==> config.mk <==
export PLATFORM = asap7
export DESIGN_NAME = carregador_programa
export DESIGN_NICKNAME = d
export VERILOG_FILES = /design/src/rtl/carregador_pkg.sv /design/src/rtl/contador_watchdog.sv /design/src/rtl/carregador_programa.sv
export SDC_FILE = /design/constraint.sdc
export NUM_CORES = 1
export LEC_CHECK = 0
export BUFFER_PORTS_ARGS = -buffer_cell BUFx2_ASAP7_75t_R
export CAP_MARGIN = 20
export CORE_UTILIZATION = 50
export CORNER = WC
export CTS_BUF_LIST = BUFx4_ASAP7_75t_R BUFx8_ASAP7_75t_R BUFx16f_ASAP7_75t_R
export DETAILED_ROUTE_END_ITERATION = 16
export PLACE_DENSITY = 0.73
export RECOVER_POWER = 25
export SYNTH_ARGS = -nofsm -noshare
export SYNTH_HDL_FRONTEND = slang
export SYNTH_SLANG_ARGS = --single-unit
==> constraint.sdc <==
# times in ps, capacitances in fF
create_clock -name clock -period 510 [get_ports clock]
set_input_delay 51 -clock clock [delete_from_list [all_inputs] [get_ports clock]]
set_output_delay 51 -clock clock [all_outputs]
set_load 0.5 [all_outputs]
==> src/rtl/carregador_pkg.sv <==
// Shared types for the SAP-1 boot loader: FSM state codes, fault codes and depth helper.
package carregador_pkg;

  localparam logic [2:0] IDLE   = 3'd0;
  localparam logic [2:0] LEN    = 3'd1;
  localparam logic [2:0] DATA   = 3'd2;
  localparam logic [2:0] CSUM   = 3'd3;
  localparam logic [2:0] RUN    = 3'd4;
  localparam logic [2:0] HALTED = 3'd5;
  localparam logic [2:0] FAULT  = 3'd6;

  typedef enum logic [1:0] {
    ERR_NONE    = 2'b00,
    ERR_LEN     = 2'b01,
    ERR_CSUM    = 2'b10,
    ERR_TIMEOUT = 2'b11
  } err_t;

  function automatic int depth_of(input int addr_w);
    return 1 << addr_w;
  endfunction

endpackage

==> src/rtl/contador_watchdog.sv <==
// Run-time watchdog: 16-bit counter with clear/enable, flags expiry at TIMEOUT_CYCLES-1.
module contador_watchdog #(
  parameter int TIMEOUT_CYCLES = 1024
) (
  input  logic clock,
  input  logic reset,
  input  logic clear,
  input  logic enable,
  output logic expired
);

  logic [15:0] count_reg;

  assign expired = (count_reg == 16'(TIMEOUT_CYCLES - 1));

  // Parks at the expiry value so a stalled enable can never wrap back to zero.
  always_ff @(posedge clock) begin
    if (reset || clear)
      count_reg <= '0;
    else if (enable && !expired)
      count_reg <= count_reg + 1'b1;
  end

endmodule

==> src/rtl/carregador_programa.sv <==
// SAP-1 boot sequencer: streams a program into RAM, releases the CPU, watches for HLT.
// Optional checksum byte after the data is enabled by defining CARREGADOR_CHECKSUM_EN.
module carregador_programa
  import carregador_pkg::*;
#(
  parameter int ADDR_W         = 4,
  parameter int DATA_W         = 8,
  parameter int TIMEOUT_CYCLES = 1024
) (
  input  logic              clock,
  input  logic              reset,
  input  logic              start,
  input  logic              in_valid,
  input  logic [DATA_W-1:0] in_data,
  output logic              in_ready,
  output logic              ram_we,
  output logic [ADDR_W-1:0] ram_addr,
  output logic [DATA_W-1:0] ram_wdata,
  input  logic              cpu_halt,
  output logic              cpu_reset,
  output logic              busy,
  output logic              done,
  output logic [1:0]        error
);

  localparam int DEPTH = depth_of(ADDR_W);
  localparam logic [ADDR_W:0] DEPTH_CNT = (ADDR_W + 1)'(DEPTH);
  localparam logic [ADDR_W:0] ONE_CNT   = (ADDR_W + 1)'(1);

  logic [2:0]        state_reg, state_next;
  logic [ADDR_W-1:0] addr_reg, addr_next;
  logic [ADDR_W:0]   count_reg, count_next;
  logic              ram_we_reg, ram_we_next;
  logic [ADDR_W-1:0] ram_addr_reg, ram_addr_next;
  logic [DATA_W-1:0] ram_wdata_reg, ram_wdata_next;
  logic              done_reg, done_next;
  err_t              error_reg, error_next;
  logic              in_ready_reg, busy_reg, cpu_reset_reg;
  logic              transfer, wd_expired;
`ifdef CARREGADOR_CHECKSUM_EN
  logic [DATA_W-1:0] sum_reg, sum_next, csum_total;
  assign csum_total = sum_reg + in_data;
`endif

  assign transfer  = in_valid & in_ready_reg;
  assign in_ready  = in_ready_reg;
  assign ram_we    = ram_we_reg;
  assign ram_addr  = ram_addr_reg;
  assign ram_wdata = ram_wdata_reg;
  assign cpu_reset = cpu_reset_reg;
  assign busy      = busy_reg;
  assign done      = done_reg;
  assign error     = error_reg;

  contador_watchdog #(.TIMEOUT_CYCLES(TIMEOUT_CYCLES)) u_watchdog (
    .clock   (clock),
    .reset   (reset),
    .clear   (state_reg != RUN),
    .enable  (state_reg == RUN),
    .expired (wd_expired)
  );

  always_comb begin
    state_next     = state_reg;
    addr_next      = addr_reg;
    count_next     = count_reg;
    ram_we_next    = 1'b0;
    ram_addr_next  = ram_addr_reg;
    ram_wdata_next = ram_wdata_reg;
    done_next      = done_reg;
    error_next     = error_reg;
`ifdef CARREGADOR_CHECKSUM_EN
    sum_next       = sum_reg;
`endif
    case (state_reg)
      IDLE, HALTED, FAULT: begin
        if (start) begin
          state_next = LEN;
          addr_next  = '0;
          done_next  = 1'b0;
          error_next = ERR_NONE;
        end
      end
      LEN: begin
        if (transfer) begin
          // A zero length byte stands for a full RAM image.
          if (int'(in_data) > DEPTH) begin
            state_next = FAULT;
            error_next = ERR_LEN;
          end else begin
            state_next = DATA;
            count_next = (in_data == '0) ? DEPTH_CNT : (ADDR_W + 1)'(in_data);
          end
`ifdef CARREGADOR_CHECKSUM_EN
          sum_next = in_data;
`endif
        end
      end
      DATA: begin
        if (transfer) begin
          ram_we_next    = 1'b1;
          ram_addr_next  = addr_reg;
          ram_wdata_next = in_data;
          addr_next      = addr_reg + 1'b1;
          count_next     = count_reg - 1'b1;
`ifdef CARREGADOR_CHECKSUM_EN
          sum_next = sum_reg + in_data;
          if (count_reg == ONE_CNT)
            state_next = CSUM;
`else
          if (count_reg == ONE_CNT)
            state_next = RUN;
`endif
        end
      end
`ifdef CARREGADOR_CHECKSUM_EN
      CSUM: begin
        if (transfer) begin
          if (csum_total == '0) begin
            state_next = RUN;
          end else begin
            state_next = FAULT;
            error_next = ERR_CSUM;
          end
        end
      end
`endif
      RUN: begin
        // Halt takes priority over a watchdog expiry in the same cycle.
        if (cpu_halt) begin
          state_next = HALTED;
          done_next  = 1'b1;
        end else if (wd_expired) begin
          state_next = FAULT;
          error_next = ERR_TIMEOUT;
        end
      end
      default: state_next = IDLE;
    endcase
  end

  always_ff @(posedge clock) begin
    if (reset) begin
      state_reg     <= IDLE;
      addr_reg      <= '0;
      count_reg     <= '0;
      ram_we_reg    <= 1'b0;
      ram_addr_reg  <= '0;
      ram_wdata_reg <= '0;
      done_reg      <= 1'b0;
      error_reg     <= ERR_NONE;
      in_ready_reg  <= 1'b0;
      busy_reg      <= 1'b0;
      cpu_reset_reg <= 1'b1;
`ifdef CARREGADOR_CHECKSUM_EN
      sum_reg       <= '0;
`endif
    end else begin
      state_reg     <= state_next;
      addr_reg      <= addr_next;
      count_reg     <= count_next;
      ram_we_reg    <= ram_we_next;
      ram_addr_reg  <= ram_addr_next;
      ram_wdata_reg <= ram_wdata_next;
      done_reg      <= done_next;
      error_reg     <= error_next;
      // Status outputs are decoded from the next state so they line up with state_reg.
      in_ready_reg  <= (state_next == LEN) || (state_next == DATA) || (state_next == CSUM);
      busy_reg      <= (state_next == LEN) || (state_next == DATA) ||
                       (state_next == CSUM) || (state_next == RUN);
      cpu_reset_reg <= !((state_next == RUN) || (state_next == HALTED));
`ifdef CARREGADOR_CHECKSUM_EN
      sum_reg       <= sum_next;
`endif
    end
  end

endmodule

==> asap7_excerpts/config.mk <==
# Excerpt of asap7/config.mk
# The design's config.mk overrides what is set with ?=.
export DONT_USE_CELLS          = *x1p*_ASAP7* *xp*_ASAP7*
export DONT_USE_CELLS          += SDF* ICG*
export IO_PLACER_H             ?= M4
export IO_PLACER_V             ?= M5
export PLACE_DENSITY ?= 0.60
export MIN_ROUTING_LAYER       ?= M2
export MIN_CLK_ROUTING_LAYER   ?= M4
export MAX_ROUTING_LAYER       ?= M7
==> asap7_excerpts/tech.lef <==
# Excerpt of asap7/lef/asap7_tech_1x_201209.lef
LAYER M1
  TYPE ROUTING ;
  DIRECTION VERTICAL ;
  PITCH 0.036 ;
  WIDTH 0.018 ;
END M1
LAYER M2
  TYPE ROUTING ;
  DIRECTION HORIZONTAL ;
  WIDTH 0.018 ;
  PITCH 0.045 0.036 ;
END M2
LAYER M3
  TYPE ROUTING ;
  DIRECTION VERTICAL ;
  PITCH 0.036 ;
  WIDTH 0.018 ;
END M3
LAYER M4
  TYPE ROUTING ;
  DIRECTION HORIZONTAL ;
  PITCH 0.048 ;
  WIDTH 0.024 ;
END M4
LAYER M5
  TYPE ROUTING ;
  DIRECTION VERTICAL ;
  PITCH 0.048 ;
  WIDTH 0.024 ;
END M5
LAYER M6
  TYPE ROUTING ;
  DIRECTION HORIZONTAL ;
  PITCH 0.064 ;
  WIDTH 0.032 ;
END M6
LAYER M7
  TYPE ROUTING ;
  DIRECTION VERTICAL ;
  PITCH 0.064 ;
  WIDTH 0.032 ;
  TYPE ROUTING ;
  DIRECTION VERTICAL ;
END M7
# Excerpt of asap7/lef/asap7sc7p5t_28_R_1x_220121a.lef
SITE asap7sc7p5t
  CLASS CORE ;
  SIZE 0.054 BY 0.270 ;
END asap7sc7p5t
==> asap7_excerpts/setRC.tcl <==
# Excerpt of asap7/setRC.tcl
# Resistance in kohm and capacitance in fF, per um of wire. Final timing uses extracted values instead.
set_layer_rc -layer M2 -resistance 4.62311E-02 -capacitance 1.84542E-01
set_layer_rc -layer M3 -resistance 3.63251E-02 -capacitance 1.53955E-01
set_layer_rc -layer M4 -resistance 2.03083E-02 -capacitance 1.89434E-01
set_layer_rc -layer M5 -resistance 1.93005E-02 -capacitance 1.71593E-01
set_layer_rc -layer M6 -resistance 1.18619E-02 -capacitance 1.76146E-01
set_layer_rc -layer M7 -resistance 1.25311E-02 -capacitance 1.47030E-01
set_wire_rc -signal -resistance 3.23151E-02 -capacitance 1.73323E-01
set_wire_rc -clock -resistance 5.13971E-02 -capacitance 1.44549E-01
==> asap7_excerpts/cells.lib <==
/* Excerpt of the cell library that the flow read, with its values unchanged. Cells: for some kinds
   of gate, the type with the most instances after synthesis of run 1. It also covers part of the
   worst setup path after synthesis of run 1. Delay tables are given for some arcs of that path. All
   files have the units and conditions of the first. Other cells, attributes and tables are omitted.
   */
/* asap7/lib/NLDM/asap7sc7p5t_INVBUF_RVT_SS_nldm_220122.lib.gz */
library (asap7sc7p5t_INVBUF_RVT_SS_nldm_211120) {
  delay_model : table_lookup;
  capacitive_load_unit (1,ff);
  leakage_power_unit : "1pW";
  time_unit : "1ps";
  voltage_unit : "1V";
  input_threshold_pct_fall : 50;
  input_threshold_pct_rise : 50;
  nom_temperature : 100;
  nom_voltage : 0.63;
  output_threshold_pct_fall : 50;
  output_threshold_pct_rise : 50;
  slew_lower_threshold_pct_fall : 10;
  slew_lower_threshold_pct_rise : 10;
  slew_upper_threshold_pct_fall : 90;
  slew_upper_threshold_pct_rise : 90;
  operating_conditions (PVT_0P63V_100C) {
    process : 1;
    temperature : 100;
    voltage : 0.63;
  }
  cell (BUFx2_ASAP7_75t_R) {
    area : 0.0729;
    leakage_power () {
      value : 1885.9;
    }
    pin (Y) {
      direction : output;
      function : "A";
    }
    pin (A) {
      direction : input;
      capacitance : 0.5065;
    }
  }
  cell (INVx1_ASAP7_75t_R) {
    area : 0.04374;
    leakage_power () {
      value : 707.158;
    }
    pin (Y) {
      direction : output;
      function : "!A";
    }
    pin (A) {
      direction : input;
      capacitance : 0.578766;
    }
  }
}
/* asap7/lib/NLDM/asap7sc7p5t_SEQ_RVT_SS_nldm_220123.lib */
library (asap7sc7p5t_SEQ_RVT_SS_nldm_220123) {
  cell (DFFHQNx1_ASAP7_75t_R) {
    area : 0.2916;
    leakage_power () {
      value : 3148.24;
    }
    pin (QN) {
      direction : output;
      function : "IQN";
    }
    pin (CLK) {
      direction : input;
      capacitance : 0.446638;
    }
    pin (D) {
      direction : input;
      capacitance : 0.524726;
    }
    ff (IQN,IQNN) {
      clocked_on : "CLK";
      next_state : "!D";
    }
  }
}
/* asap7/lib/NLDM/asap7sc7p5t_SIMPLE_RVT_SS_nldm_211120.lib.gz */
library (asap7sc7p5t_SIMPLE_RVT_SS_nldm_211120) {
  lu_table_template (delay_template_7x7_x1) {
    variable_1 : input_net_transition;
    variable_2 : total_output_net_capacitance;
  }
  cell (AND2x4_ASAP7_75t_R) {
    area : 0.1458;
    pin (Y) {
      direction : output;
      function : "(A * B)";
      timing () {
        related_pin : "B";
        timing_sense : positive_unate;
        timing_type : combinational;
        cell_rise (delay_template_7x7_x1) {
          index_1 ("5, 10, 20, 40, 80, 160, 320");
          index_2 ("2.88, 5.76, 11.52, 23.04, 46.08, 92.16, 184.32");
          values ( \
            "26.8267, 32.4582, 42.4142, 61.3211, 98.4375, 172.419, 320.212", \
            "28.371, 33.9928, 43.9533, 62.8167, 99.9406, 173.908, 321.657", \
            "31.7077, 37.3114, 47.2811, 66.1384, 103.271, 177.245, 324.986", \
            "37.8685, 43.4613, 53.421, 72.3077, 109.435, 183.454, 331.225", \
            "46.6679, 52.425, 62.5623, 81.5753, 118.725, 192.673, 340.453", \
            "58.7975, 64.7971, 75.0238, 94.0764, 131.304, 205.325, 353.032", \
            "74.5627, 81.2622, 91.7229, 110.684, 147.715, 221.954, 369.944" \
          );
        }
      }
    }
    pin (A) {
      direction : input;
      capacitance : 0.952813;
    }
    pin (B) {
      direction : input;
      capacitance : 0.914873;
    }
  }
  cell (OR5x1_ASAP7_75t_R) {
    area : 0.11664;
    pin (Y) {
      direction : output;
      function : "(A) + (B) + (C) + (D) + (E)";
      timing () {
        related_pin : "B";
        timing_sense : positive_unate;
        timing_type : combinational;
        cell_fall (delay_template_7x7_x1) {
          index_1 ("5, 10, 20, 40, 80, 160, 320");
          index_2 ("0.72, 1.44, 2.88, 5.76, 11.52, 23.04, 46.08");
          values ( \
            "63.3531, 70.4435, 81.6111, 99.6817, 130.613, 187.711, 299.419", \
            "64.3206, 71.3741, 82.5929, 100.613, 131.57, 188.662, 300.38", \
            "66.0854, 73.1558, 84.3325, 102.435, 133.337, 190.428, 302.153", \
            "69.7528, 76.8357, 87.997, 106.074, 137.014, 194.122, 305.833", \
            "77.7018, 84.7961, 96.0187, 114.054, 145.009, 202.145, 313.858", \
            "89.0034, 96.3263, 107.971, 126.615, 158.249, 215.455, 327.213", \
            "107.093, 114.879, 126.928, 146.015, 177.597, 236.131, 348.375" \
          );
        }
      }
    }
    pin (A) {
      direction : input;
      capacitance : 0.483058;
    }
    pin (B) {
      direction : input;
      capacitance : 0.434739;
    }
    pin (C) {
      direction : input;
      capacitance : 0.433194;
    }
    pin (D) {
      direction : input;
      capacitance : 0.434474;
    }
    pin (E) {
      direction : input;
      capacitance : 0.47167;
    }
  }
}
== Word-level counts from Yosys, hierarchy flattened ==
Index checks and enable logic that the tools add are counted.
Word-level totals
  register bits: 47
  output and inout port bits: 19
Cells by class
  add/subtract/negate cells: 3
  order comparisons: 1
  eq/ne operators: 21
  mux-type cells: 26
  bitwise operators: 2
  reductions and logical operators: 21
Operator list (count)
  $mux W3: 7
  $mux W5: 4
  $add A16 B1 Y16 const B: 1
  $eq A16 B10 Y1 const B: 1
  $ne A2 B2 Y1 const B: 8
  $eq A3 B3 Y1 const B: 5
  $pmux W3 S4: 1
  $mux W2: 5
  $pmux W5 S2: 1
  $eq A3 B2 Y1 const B: 3
  $gt A8 B5 Y1 const B: 1
  $logic_not A8 Y1: 1
  $mux W4: 2
  $pmux W4 S2: 1
  $eq A3 B1 Y1 const B: 2
  $pmux W2 S3: 1
  $reduce_and A3 Y1: 2
  $reduce_and A6 Y1: 1
  $reduce_bool A2 Y1: 3
  $eq A5 B1 Y1 const B: 1
  $logic_or A1 B1 Y1: 5
  $sub A5 B1 Y5 const B: 1
  $add A4 B1 Y4 const B: 1
  $reduce_and A4 Y1: 1
  other kinds (12): 15

== Depth between registers and ports, before layout ==
Gate-level depths: netlist of run 1.
  word-level depth: 8
  gate-level depth with buffers: 9
  depth with buffers taken out: 6

== Cells and area by module ==
From an unflattened synthesis of run 1, not the netlist that was laid out.
Unflattened totals
  cells, all modules: 299
  area, all modules: 36.946 um2
By module, submodules not included
  carregador_programa: times used 1, cells each 215, area each 25.675 um2, seq. area each 9.040 um2
  contador_watchdog: times used 1, cells each 84, area each 11.270 um2, seq. area each 4.666 um2

== Worst setup path after synthesis of run 1 ==
No wires, ideal clock.
  kind: register -> register
  from: register u_watchdog.count_reg[1]
  to: register u_watchdog.count_reg[15]
  setup time: 27.5 ps
  arrival time: 460.6 ps
  required time: 482.5 ps
  slack: 22.0 ps
  cell stages (with the launch flop): 7
  path buffers: 0
  clock period less this slack: 488.0 ps
  cells stage by stage: DFFHQNx1 -> OR5x1 -> OR2x2 -> OR5x1 -> OR4x1 -> XOR2x2 -> AND2x4
Between the ends
  word-level cells in the longest chain between the ends: 3
  elaborated cells on any way between the ends: 4
  classes of those cells: add/sub: 1; eq/ne: 1; reduce/logical: 2
Ends and longest elaborated chain
  from (decl): RTL line contador_watchdog.sv:12  | logic [15:0] count_reg;
  from (signal assigned): RTL line contador_watchdog.sv:21  | count_reg <= count_reg + 1'b1;
  parallel branches: the longest is 3 deep, another holds $add A16 B1 Y16
Several ways; the timed one is not identified.
A chain may end at the register's enable or synchronous reset.

== Worst setup path in the final report of run 1 ==
  from: register u_watchdog.count_reg[2]
  to: register u_watchdog.count_reg[15]
Same word-level chain as after synthesis.

== Cells and area after synthesis of run 1, for the excerpt's cell types ==
Instances and area
  DFFHQNx1: count 47, total area 13.705 um2
  INVx1: count 36, total area 1.575 um2
  BUFx2: count 25, total area 1.822 um2
  OR5x1: count 4, total area 0.467 um2
  AND2x4: count 1, total area 0.146 um2
  other types (33): count 179, total area 18.662 um2
  total: count 292, total area 36.377 um2

== Worst setup path after synthesis of run 1, arc by arc ==
No wires, ideal clock.
Launch
  kind: register -> register
  launch clock arrival: 0.0 ps
Arc by arc
  DFFHQNx1: arc CLK -> QN, transitions rise -> fall, input slew 0.0 ps, fanout 5, load capacitance 2.93 fF, arc delay 88.9 ps
  OR5x1: arc B -> Y, transitions fall -> fall, input slew 55.5 ps, fanout 3, load capacitance 2.36 fF, arc delay 87.1 ps
  OR2x2: arc B -> Y, transitions fall -> fall, input slew 43.9 ps, fanout 5, load capacitance 2.32 fF, arc delay 49.2 ps
  OR5x1: arc C -> Y, transitions fall -> fall, input slew 22.5 ps, fanout 4, load capacitance 2.42 fF, arc delay 85.2 ps
  OR4x1: arc D -> Y, transitions fall -> fall, input slew 44.2 ps, fanout 2, load capacitance 1.42 fF, arc delay 69.7 ps
  XOR2x2: arc B -> Y, transitions fall -> rise, input slew 30.5 ps, fanout 1, load capacitance 0.91 fF, arc delay 54.6 ps
  AND2x4: arc B -> Y, transitions rise -> rise, input slew 16.5 ps, fanout 1, load capacitance 0.52 fF, arc delay 26.0 ps
At the end point
  arrival time: 460.6 ps
  required time: 482.5 ps
  slack: 22.0 ps

==> results.yml, run 1 <==
outcome:
  status: "finished clean"
setup_path:
  critPathBufInv: 0
  critPathRequiredTime_ps: 575
  critical_path_arrival_ps: 550
  crit_type: "reg -> reg"
  slowest_delay_ps: 98
  worstSetupStartpointType: "flip-flop"
  path_common_cell: "OR5x1"
  end_kind: "flip-flop"
  crit_chain: "OR5x1 -> OR2x2 -> OR5x1 -> OR4x1 -> XOR2x2 -> AND2x4"
  crit_family: "simple AND/OR/NAND/NOR gates"
  worst-path-max-fanout: 5
  critPathSlowestCell: "DFFHQNx1"
min_path:
  hp-class: "in -> reg"
yosys:
  synth-seq-cells: 47
  yosysTopAreaCellShare_pct: 37.7
  yosys.area.top_type: "DFFHQNx1"
  synth_cell_type_count: 38
  yosysMostFrequentCell: "DFFHQNx1"
  ys_warn_count: 1
  syn_nets: 305
  yosys-top-cells-count: "DFFHQNx1, INVx1, BUFx2"
  synth.area.top_cells: "DFFHQNx1, OA211x2, BUFx2"
  synth_cells: 292
  async_reset_ff_share_pct: 0
  ys.flop_type: "DFFHQNx1"
  syn_avg_cell_area_um2: 0.125
  seq_area_frac_synth_pct: 37.7
  synth_area_um2: 36.4
clocking:
  cts_hold_repair.buffers: 0
  clock_sink_count: 47
  cts.htree.levels: 2
  numCtsBuffers: 5
  clkSlewWorstSetupHoldPaths_ps: 40
  root_buffer: "BUFx4"
  cts_setup_buffers: 0
  clk_latency_ps: 84
  cts_tree: "built"
  clockBufferDepth: 2
  cts_resized: 0
sta:
  hold_viol: 0
  hold_slack_ps: 15.7
  rsz0062_at_grt: "no"
  relSlewSlack_pct: 46.0
  skew_ps: 5.84
  tns_ps: 0
  fmax_ghz: 2.06
  finalSetupViolCount: 0
  slew_violations: 0
  worst_slew_pin_slew_ps: 173
  period_share_pct: 95.1
  fin_crit_ps: 485
die:
  die-area_um2: 111
  core-area_um2: 71.0
  die_height_um: 10.5
  die_w_um: 10.5
  initial_core_util_pct: 51.3
  num_rows: 31
  io_pins: 32
placed_design:
  globalplace.congestion: 0.507
  dpl.cell_count: 371
  hpwl_um: 441
  numPortBuffers: 31
power:
  p_sw_share_pct: 25.4
  seqPwrFrac_pct: 56.1
  p_int_mw: 0.119
  ir_drop_v: 0.00106
  netSwitchingPower_mw: 0.0407
  power_density_nw_per_um2: 4000
  p_clk_share_pct: 30.9
  total_power_mw: 0.161
  leakage_nw: 532
  combPwrFrac_pct: 13.0
layout:
  nets: 329
  stdcell_count: 379
  drive_gt1_share_pct: 38.5
  antennaDiodeCount: 0
  largest_reg_flops: 16
  areaGrowthSynthToFinish_pct: 10.4
drt:
  drtIter0Drc: 59
  dr.pass1.iters: 4
  dr_total_vias: 2521
  ant_nets: 0
  wl_m4_um: 42
  m2_length_um: 229
  viasPerCell: 6.65
  drcViolationCount: 0
  routed_wl_um: 589
  dr_wl_m3_um: 299
  wl_per_cell_um: 1.55
global_route:
  grt_pass1_vias: 2378
  overflow: 0
  gr-usage-all-layers_pct: 6.98
  grt_first_pass_wirelength_mm: 1.02
  grt_max_degree: 17
flow_run:
  cap_violations: 0
## worst reg2reg max path: stages, from the launching register on
cell and delay [ps]:
DFFHQNx1 98, OR5x1 79, OR2x2 47, OR5x1 88, OR4x1 72, XOR2x2 56
AND2x4 26
## cells in the final DEF (no fill, tap or decap), types with 2 or more instances in the layout
master,count
OR2x2,11
DFFHQNx1,47
AOI211x1,2
AO32x1,3
INVx1,36
NAND2x1,17
NOR2x1,13
XNOR2x2,4
BUFx4,5
AND2x2,14
OA21x2,4
INVx2,2
AO21x1,11
OR4x1,7
OAI21x1,7
XOR2x2,6
AND3x1,16
AND4x1,9
OR2x4,2
BUFx2,45
OA211x2,18
OR3x1,11
OR5x1,4
AOI21x1,8
## power groups by stage
stage / Combinational (mW) / Sequential [mW] / Clock, mW
2_1_floorplan: 0.0170 / 0.0935 / 0
3_3_place_gp: 0.0208 / 0.0938 / 0
3_5_place_dp: 0.0209 / 0.0938 / 0
4_1_cts: 0.0210 / 0.0900 / 0.0502
5_1_grt: 0.0220 / 0.0901 / 0.0529
6_report: 0.0209 / 0.0900 / 0.0496
## cells by family (layout without fill, tap and decap cells)
kind of cell / after synthesis / count (layout) / share of synthesized area, %
simple gates: 110 / 110 / 28.2
compound gates: 58 / 58 / 18.7
flops: 47 / 47 / 37.7
buf+inv: 66 / 91 / 10.6
fa+ha+maj: 1 / 1 / 0.361
xor+xnor: 10 / 10 / 4.41
## per-stage QoR
step	cell area (um^2)	setup slack [ps]	util, %
after floorplan	36.4	22.0	-
after global placement	39.3	32.4	55.4
after detailed placement	39.3	29.3	55.4
after CTS	40.2	26.0	56.6
after global routing	40.2	10.5	56.6
final	40.2	25.0	56.6
## metal layers
layer  up-vias  part of all wire (%)  track usage [%]
M7           -                     0                0
M6           0                     0                0
M5           0                   2.9             2.18
M4          21                   7.1             2.28
M3         115                    51             14.3
M2        1355                    39             15.1
M1        1030                     -                -
## worst paths after layout
kind	depth (start not counted)	slack, ps	startpoint	end
worst max-delay path	6	25	u_watchdog.count_reg[2]	u_watchdog.count_reg[15]
worst max register to register	6	25	u_watchdog.count_reg[2]	u_watchdog.count_reg[15]
worst min register to register	1	78	error[0]	error[0]
worst min-delay path	3	16	in_data[0]	count_reg[0]
## cell type report
cell class              count  area [um^2]
fillers                   420         30.8
multi-input cells         179         18.8
flip-flops and latches     47         13.7
repair buffers             45         3.28
well taps                  62         1.81
inverters                  38         1.69
clock buffers               6        0.685
clock inverters             2        0.190
(Power assumes the default switching activity.)
==> inputs of run 2 (changes only) <==
--- a/config.mk
+++ b/config.mk
@@ -5,13 +5,14 @@
 export SDC_FILE = /design/constraint.sdc
 export NUM_CORES = 1
 export LEC_CHECK = 0
+export ABC_AREA = 1
 export BUFFER_PORTS_ARGS = -buffer_cell BUFx2_ASAP7_75t_R
 export CAP_MARGIN = 20
 export CORE_UTILIZATION = 50
 export CORNER = WC
 export CTS_BUF_LIST = BUFx4_ASAP7_75t_R BUFx8_ASAP7_75t_R BUFx16f_ASAP7_75t_R
 export DETAILED_ROUTE_END_ITERATION = 16
-export PLACE_DENSITY = 0.73
+export PLACE_DENSITY = 0.72
 export RECOVER_POWER = 25
 export SYNTH_ARGS = -nofsm -noshare
 export SYNTH_HDL_FRONTEND = slang
==> run 2 against run 1 <==
Via count decreased by 3.7%. Clock power increased by 6.9%. Critical path depth up 2. Sequential power grew 4.1%. Total power is 13% higher. Critical endpoint is now count_reg[4]. Largest power group unchanged. Highest routed layer unchanged.
==> results.yml, run 2 <==
setup_path:
  slowest_delay_ps: 132
  crit_family: "simple AND/OR/NAND/NOR gates"
  worstSetupStartpointType: "flip-flop"
  path_common_cell: "INVx2"
  critical_path_arrival_ps: 524
  critPathSlowestCell: "DFFHQNx1"
  timing.rr.start: "state_reg[1]"
  reg2reg_depth: 8
  end_kind: "flip-flop"
  r2r_end: "count_reg[4]"
  critPathBufInv: 3
  critPathRequiredTime_ps: 573
  worst-path-stages: 8
  reg2reg_slack_ps: 49
  crit_type: "reg -> reg"
  endpoint: "count_reg[4]"
  worst-path-max-fanout: 14
  crit_start: "state_reg[1]"
  crit_chain: "INVx2 -> AND3x4 -> NAND2x2 -> INVx2 -> AOI21x1 -> INVx2 -> OAI21x1 -> AND3x2"
power:
  combPwrFrac_pct: 19.3
  netSwitchingPower_mw: 0.0492
  p_clk_share_pct: 29.1
  total_power_mw: 0.182
  p_int_mw: 0.132
  power_density_nw_per_um2: 4240
  p_sw_share_pct: 27.1
  seqPwrFrac_pct: 51.5
  ir_drop_v: 0.00114
  leakage_nw: 548
placed_design:
  preCtsSetupSlack_ps: 53.4
  dpl.cell_count: 401
  post_dp_cell_area_um2: 41.9
  hpwl_um: 471
  numPortBuffers: 31
  globalplace.congestion: 0.530
die:
  core-area_um2: 75.6
  die-area_um2: 116
  io_pins: 32
  num_rows: 32
  die_w_um: 10.8
  initial_core_util_pct: 51.0
  die_height_um: 10.8
sta:
  skew_ps: 5.44
  relSlewSlack_pct: 47.2
  fmax_ghz: 2.17
  tns_ps: 0
  finalSetupViolCount: 0
  period_share_pct: 90.3
  rsz0062_at_grt: "no"
  fin_crit_ps: 461
  worst_slew_pin_slew_ps: 169
  fin_ws_ps: 49.4
  hold_viol: 0
  slew_violations: 0
clocking:
  clkSlewWorstSetupHoldPaths_ps: 39
  root_buffer: "BUFx4"
  clock_sink_count: 47
  cts.htree.levels: 2
  cts_resized: 0
  numCtsBuffers: 5
  clk_latency_ps: 82
  clockBufferDepth: 2
  cts_hold_repair.buffers: 0
  cts_tree: "built"
  cts_setup_buffers: 0
drt:
  viasPerCell: 5.94
  drtIter0Drc: 35
  dr_total_vias: 2428
  drcViolationCount: 0
  routed_wl_um: 588
  dr.pass1.iters: 2
  wl_per_cell_um: 1.44
  ant_nets: 0
yosys:
  syn_avg_cell_area_um2: 0.123
  syn_nets: 327
  yosysTopAreaCellShare_pct: 35.6
  synth_cells: 314
  ys_warn_count: 1
  yosys.area.top_type: "DFFHQNx1"
  yosys-top-cells-count: "DFFHQNx1, INVx1, OA21x2"
  seq_area_frac_synth_pct: 35.6
  synth_area_um2: 38.6
  synth.area.top_cells: "DFFHQNx1, OA21x2, NOR2x1"
  synth-seq-cells: 47
  async_reset_ff_share_pct: 0
  synth_cell_type_count: 29
  yosysMostFrequentCell: "DFFHQNx1"
  ys.flop_type: "DFFHQNx1"
layout:
  stdcell_count: 409
  areaGrowthSynthToFinish_pct: 11.3
  antennaDiodeCount: 0
  nets: 357
  largest_reg_flops: 16
  stdcell_area_um2: 42.9
  drive_gt1_share_pct: 35.4
  layout_commonest_cell: "DFFHQNx1"
  num-fill-cells: 404
  final_cell_mix: "DFFHQNx1, INVx1, OA21x2, BUFx2, NOR2x1"
global_route:
  grt_pass1_vias: 2399
  overflow: 0
  grt_max_degree: 16
  grt_first_pass_wirelength_um: 991
  gr-usage-all-layers_pct: 6.68
outcome:
  status: "finished clean"
min_path:
  hp-class: "in -> reg"
  whs_path_depth: 2
flow_run:
  cap_violations: 0
run 2: cell types whose count changed in the layout (fill, tap and decap cells not counted), sizes merged, moves of 9 or more:
| cell | delta |
|---|---|
| AND4 | -10 |
| INV | +15 |
| OA211 | -16 |
| AOI21 | +13 |
| OA21 | +30 |
| NOR2 | +23 |
| OAI21 | +9 |
| NAND2 | +13 |
| OR2 | -11 |
| BUF | -10 |
run 2: how the worst min path moves through the flow:
stage / startpoint / to / slack, ps
final: reset / addr_reg[1] / 24
after global routing: in_data[6] / ram_wdata[6] / 23
after CTS: reset / addr_reg[1] / 24
after detailed placement: u_watchdog.count_reg[9] / u_watchdog.count_reg[9] / 79
after global placement: u_watchdog.count_reg[9] / u_watchdog.count_reg[9] / 78
after floorplan: reset / count_reg[1] / 64
run 2: stage by stage:
| stage | utilization [%] | hold WS, ps |
|---|---|---|
| after CTS | 56.8 | 23.7 |
| after global placement | 55.5 | 78.3 |
| after floorplan | - | 64.2 |
| after global routing | 56.8 | 22.5 |
| after detailed placement | 55.5 | 78.8 |
| final | 56.8 | 24.3 |
run 2: logic make-up after synthesis:
logic type	share of synthesized area [%]
simple gates	28.9
flops	35.6
xor+xnor	2.08
buf+inv	9.11
compound gates	24.4
run 2: power by group through the flow:
stage	sequential (mW)	combinational (mW)	clock (mW)
3_5_place_dp	0.0974	0.0355	0
5_1_grt	0.0938	0.0374	0.0561
4_1_cts	0.0937	0.0356	0.0538
3_3_place_gp	0.0974	0.0353	0
2_1_floorplan	0.0968	0.0308	0
6_report	0.0937	0.0352	0.0530
run 2: cell type report:
cell class	instances	area, um^2	area share (%)
Multi-Input combinational cell	202	21.3	49.7
Sequential cell	47	13.7	32.0
Inverter	55	2.62	6.12
Timing Repair Buffer	33	2.41	5.61
Tap cell	64	1.87	4.35
Clock buffer	8	0.962	2.24
run 2: metal layers:
layer  wire (um)  global-route usage [%]  vias up
M7             0                       0        -
M6             0                       0        0
M5            23                    2.59        0
M4            38                    2.21       27
M3           300                    14.1       84
M2           226                    13.6     1262
M1             -                       -     1055
run 2: worst reg2reg max path: stages, from the launching register on:
cell and delay [ps]:
DFFHQNx1 132, INVx2 25, AND3x4 50, NAND2x2 52, INVx2 30, AOI21x1 54
INVx2 41, OAI21x1 18, AND3x2 40
==> inputs of run 3 (changes only) <==
--- a/config.mk
+++ b/config.mk
@@ -8,12 +8,14 @@
 export ABC_AREA = 1
 export BUFFER_PORTS_ARGS = -buffer_cell BUFx2_ASAP7_75t_R
 export CAP_MARGIN = 20
+export CORE_MARGIN = 3
 export CORE_UTILIZATION = 50
 export CORNER = WC
 export CTS_BUF_LIST = BUFx4_ASAP7_75t_R BUFx8_ASAP7_75t_R BUFx16f_ASAP7_75t_R
 export DETAILED_ROUTE_END_ITERATION = 16
 export PLACE_DENSITY = 0.72
 export RECOVER_POWER = 25
+export SLEW_MARGIN = 25
 export SYNTH_ARGS = -nofsm -noshare
 export SYNTH_HDL_FRONTEND = slang
 export SYNTH_SLANG_ARGS = --single-unit
==> run 3 against run 2 <==
Cell count is 0.49% lower. Maximum frequency is 0.19% higher. Via count is 1.3% higher. Largest power group unchanged. Count of clock-buffer cells in the layout is 2 lower. Flip-flop and latch count stayed put. Final area is 0.48% lower. Clock skew is 0.76 ps higher. Non-clock buffer count stayed put. Routed wire length is 10% higher. Critical endpoint unchanged. Combinational power hardly changed. Worst hold slack worse by 3.5 ps. Utilization is 1.6 points higher.
==> results.yml, run 3 (synthesis results as in run 2) <==
outcome:
  status: "finished clean"
clocking:
  clkSlewWorstSetupHoldPaths_ps: 42
  cts.htree.levels: 2
  clk_latency_ps: 84
  cts_tree: "built"
  numCtsBuffers: 5
  root_buffer: "BUFx4"
  clockBufferDepth: 2
  cts_hold_repair.buffers: 0
  cts_resized: 0
  cts_setup_buffers: 0
  clock_sink_count: 47
global_route:
  grt_first_pass_wirelength_mm: 1.08
  grt_max_degree: 16
  gr-usage-all-layers_pct: 3.75
  grt_pass1_vias: 2352
  overflow: 0
min_path:
  hold_path_end: "error[1]"
  whs_path_depth: 2
  hp-class: "in -> reg"
  min_from: "reset"
setup_path:
  crit_chain: "INVx2 -> AND3x4 -> NAND2x2 -> INVx2 -> AOI21x1 -> INVx2 -> OAI21x1 -> AND3x2"
  critPathBufInv: 3
  reg2reg_depth: 8
  reg2reg_slack_ps: 50
  critPathRequiredTime_ps: 578
  critPathSlowestCell: "DFFHQNx1"
  worstSetupStartpointType: "flip-flop"
  crit_family: "simple AND/OR/NAND/NOR gates"
  timing.rr.start: "state_reg[1]"
  critical_path_arrival_ps: 528
  path_common_cell: "INVx2"
  r2r_end: "count_reg[4]"
  worst-path-max-fanout: 14
  end_kind: "flip-flop"
  crit_type: "reg -> reg"
  crit_start: "state_reg[1]"
  slowest_delay_ps: 131
power:
  ir_drop_v: 0.00115
  leakage_nw: 545
  power_density_nw_per_um2: 4130
  total_power_mw: 0.176
sta:
  worst_slew_pin_slew_ps: 168
  relSlewSlack_pct: 47.6
  fmax_ghz: 2.18
  slew_violations: 0
  period_share_pct: 90.1
  finalSetupViolCount: 0
  fin_crit_ps: 460
  rsz0062_at_grt: "no"
  skew_ps: 6.20
  hold_viol: 0
  tns_ps: 0
drt:
  routed_wl_um: 647
  wl_per_cell_um: 1.59
  ant_nets: 0
  drcViolationCount: 0
  dr_total_vias: 2459
  drtIter0Drc: 45
  dr.pass1.iters: 4
  viasPerCell: 6.04
layout:
  drive_gt1_share_pct: 35.4
  layout_commonest_cell: "DFFHQNx1"
  antennaDiodeCount: 0
  nets: 357
  largest_reg_flops: 16
  final_cell_mix: "DFFHQNx1, INVx1, OA21x2, BUFx2, NOR2x1"
  areaGrowthSynthToFinish_pct: 10.7
  num-fill-cells: 406
die:
  initial_core_util_pct: 52.6
  die-area_um2: 218
  num_rows: 31
  die_w_um: 14.8
  die_height_um: 14.8
  core-area_um2: 73.2
  io_pins: 32
placed_design:
  globalplace.congestion: 0.535
  hpwl_um: 522
  numPortBuffers: 31
flow_run:
  cap_violations: 0
==> run 3: cell type report <==
cell class	instances	area (um^2)	area share (%)
clock buffer	6	0.685	1.61
tap	62	1.81	4.23
timing repair buffer	33	2.41	5.64
clock inverter	2	0.131	0.307
multi-input combinational	202	21.3	50.0
inverter	55	2.62	6.15
sequential	47	13.7	32.1
==> run 3: worst max path at each step <==
stage	endpoint	depth (start not counted)
2_1_floorplan	u_watchdog.count_reg[14]	8
5_1_grt	count_reg[4]	8
6_report	count_reg[4]	8
3_5_place_dp	count_reg[4]	8
4_1_cts	count_reg[4]	8
3_3_place_gp	count_reg[4]	8
==> run 3: layer usage <==
metal  share of wire [%]  track usage, %  wire length [um]
M4                    11            2.49                70
M5                   3.9            1.17                25
M7                     0               0                 0
M2                    44            8.48               284
M6                     0               0                 0
M3                    41            6.33               266
==> run 3: metrics by stage <==
step / setup WS (ps) / cells / hold slack [ps] / utilization, % / area [um^2]
detailed placement: 49.9 / 399 / 78.3 / 57.2 / 41.9
global placement: 62.2 / 399 / 77.1 / 57.2 / 41.9
floorplan: 99.4 / 314 / 64.2 / - / 38.5
CTS: 50.1 / 407 / 20.3 / 58.3 / 42.7
global route: 28.0 / 407 / 20.7 / 58.3 / 42.7
finish: 50.3 / 407 / 20.9 / 58.3 / 42.7
==> run 3: report_power, final <==
| group | leakage (nW) | switching [mW] | internal (mW) |
|---|---|---|---|
| clock network | 13.3 | 0.0275 | 0.0201 |
| registers | 120 | 0.00279 | 0.0906 |
| logic | 411 | 0.0200 | 0.0145 |
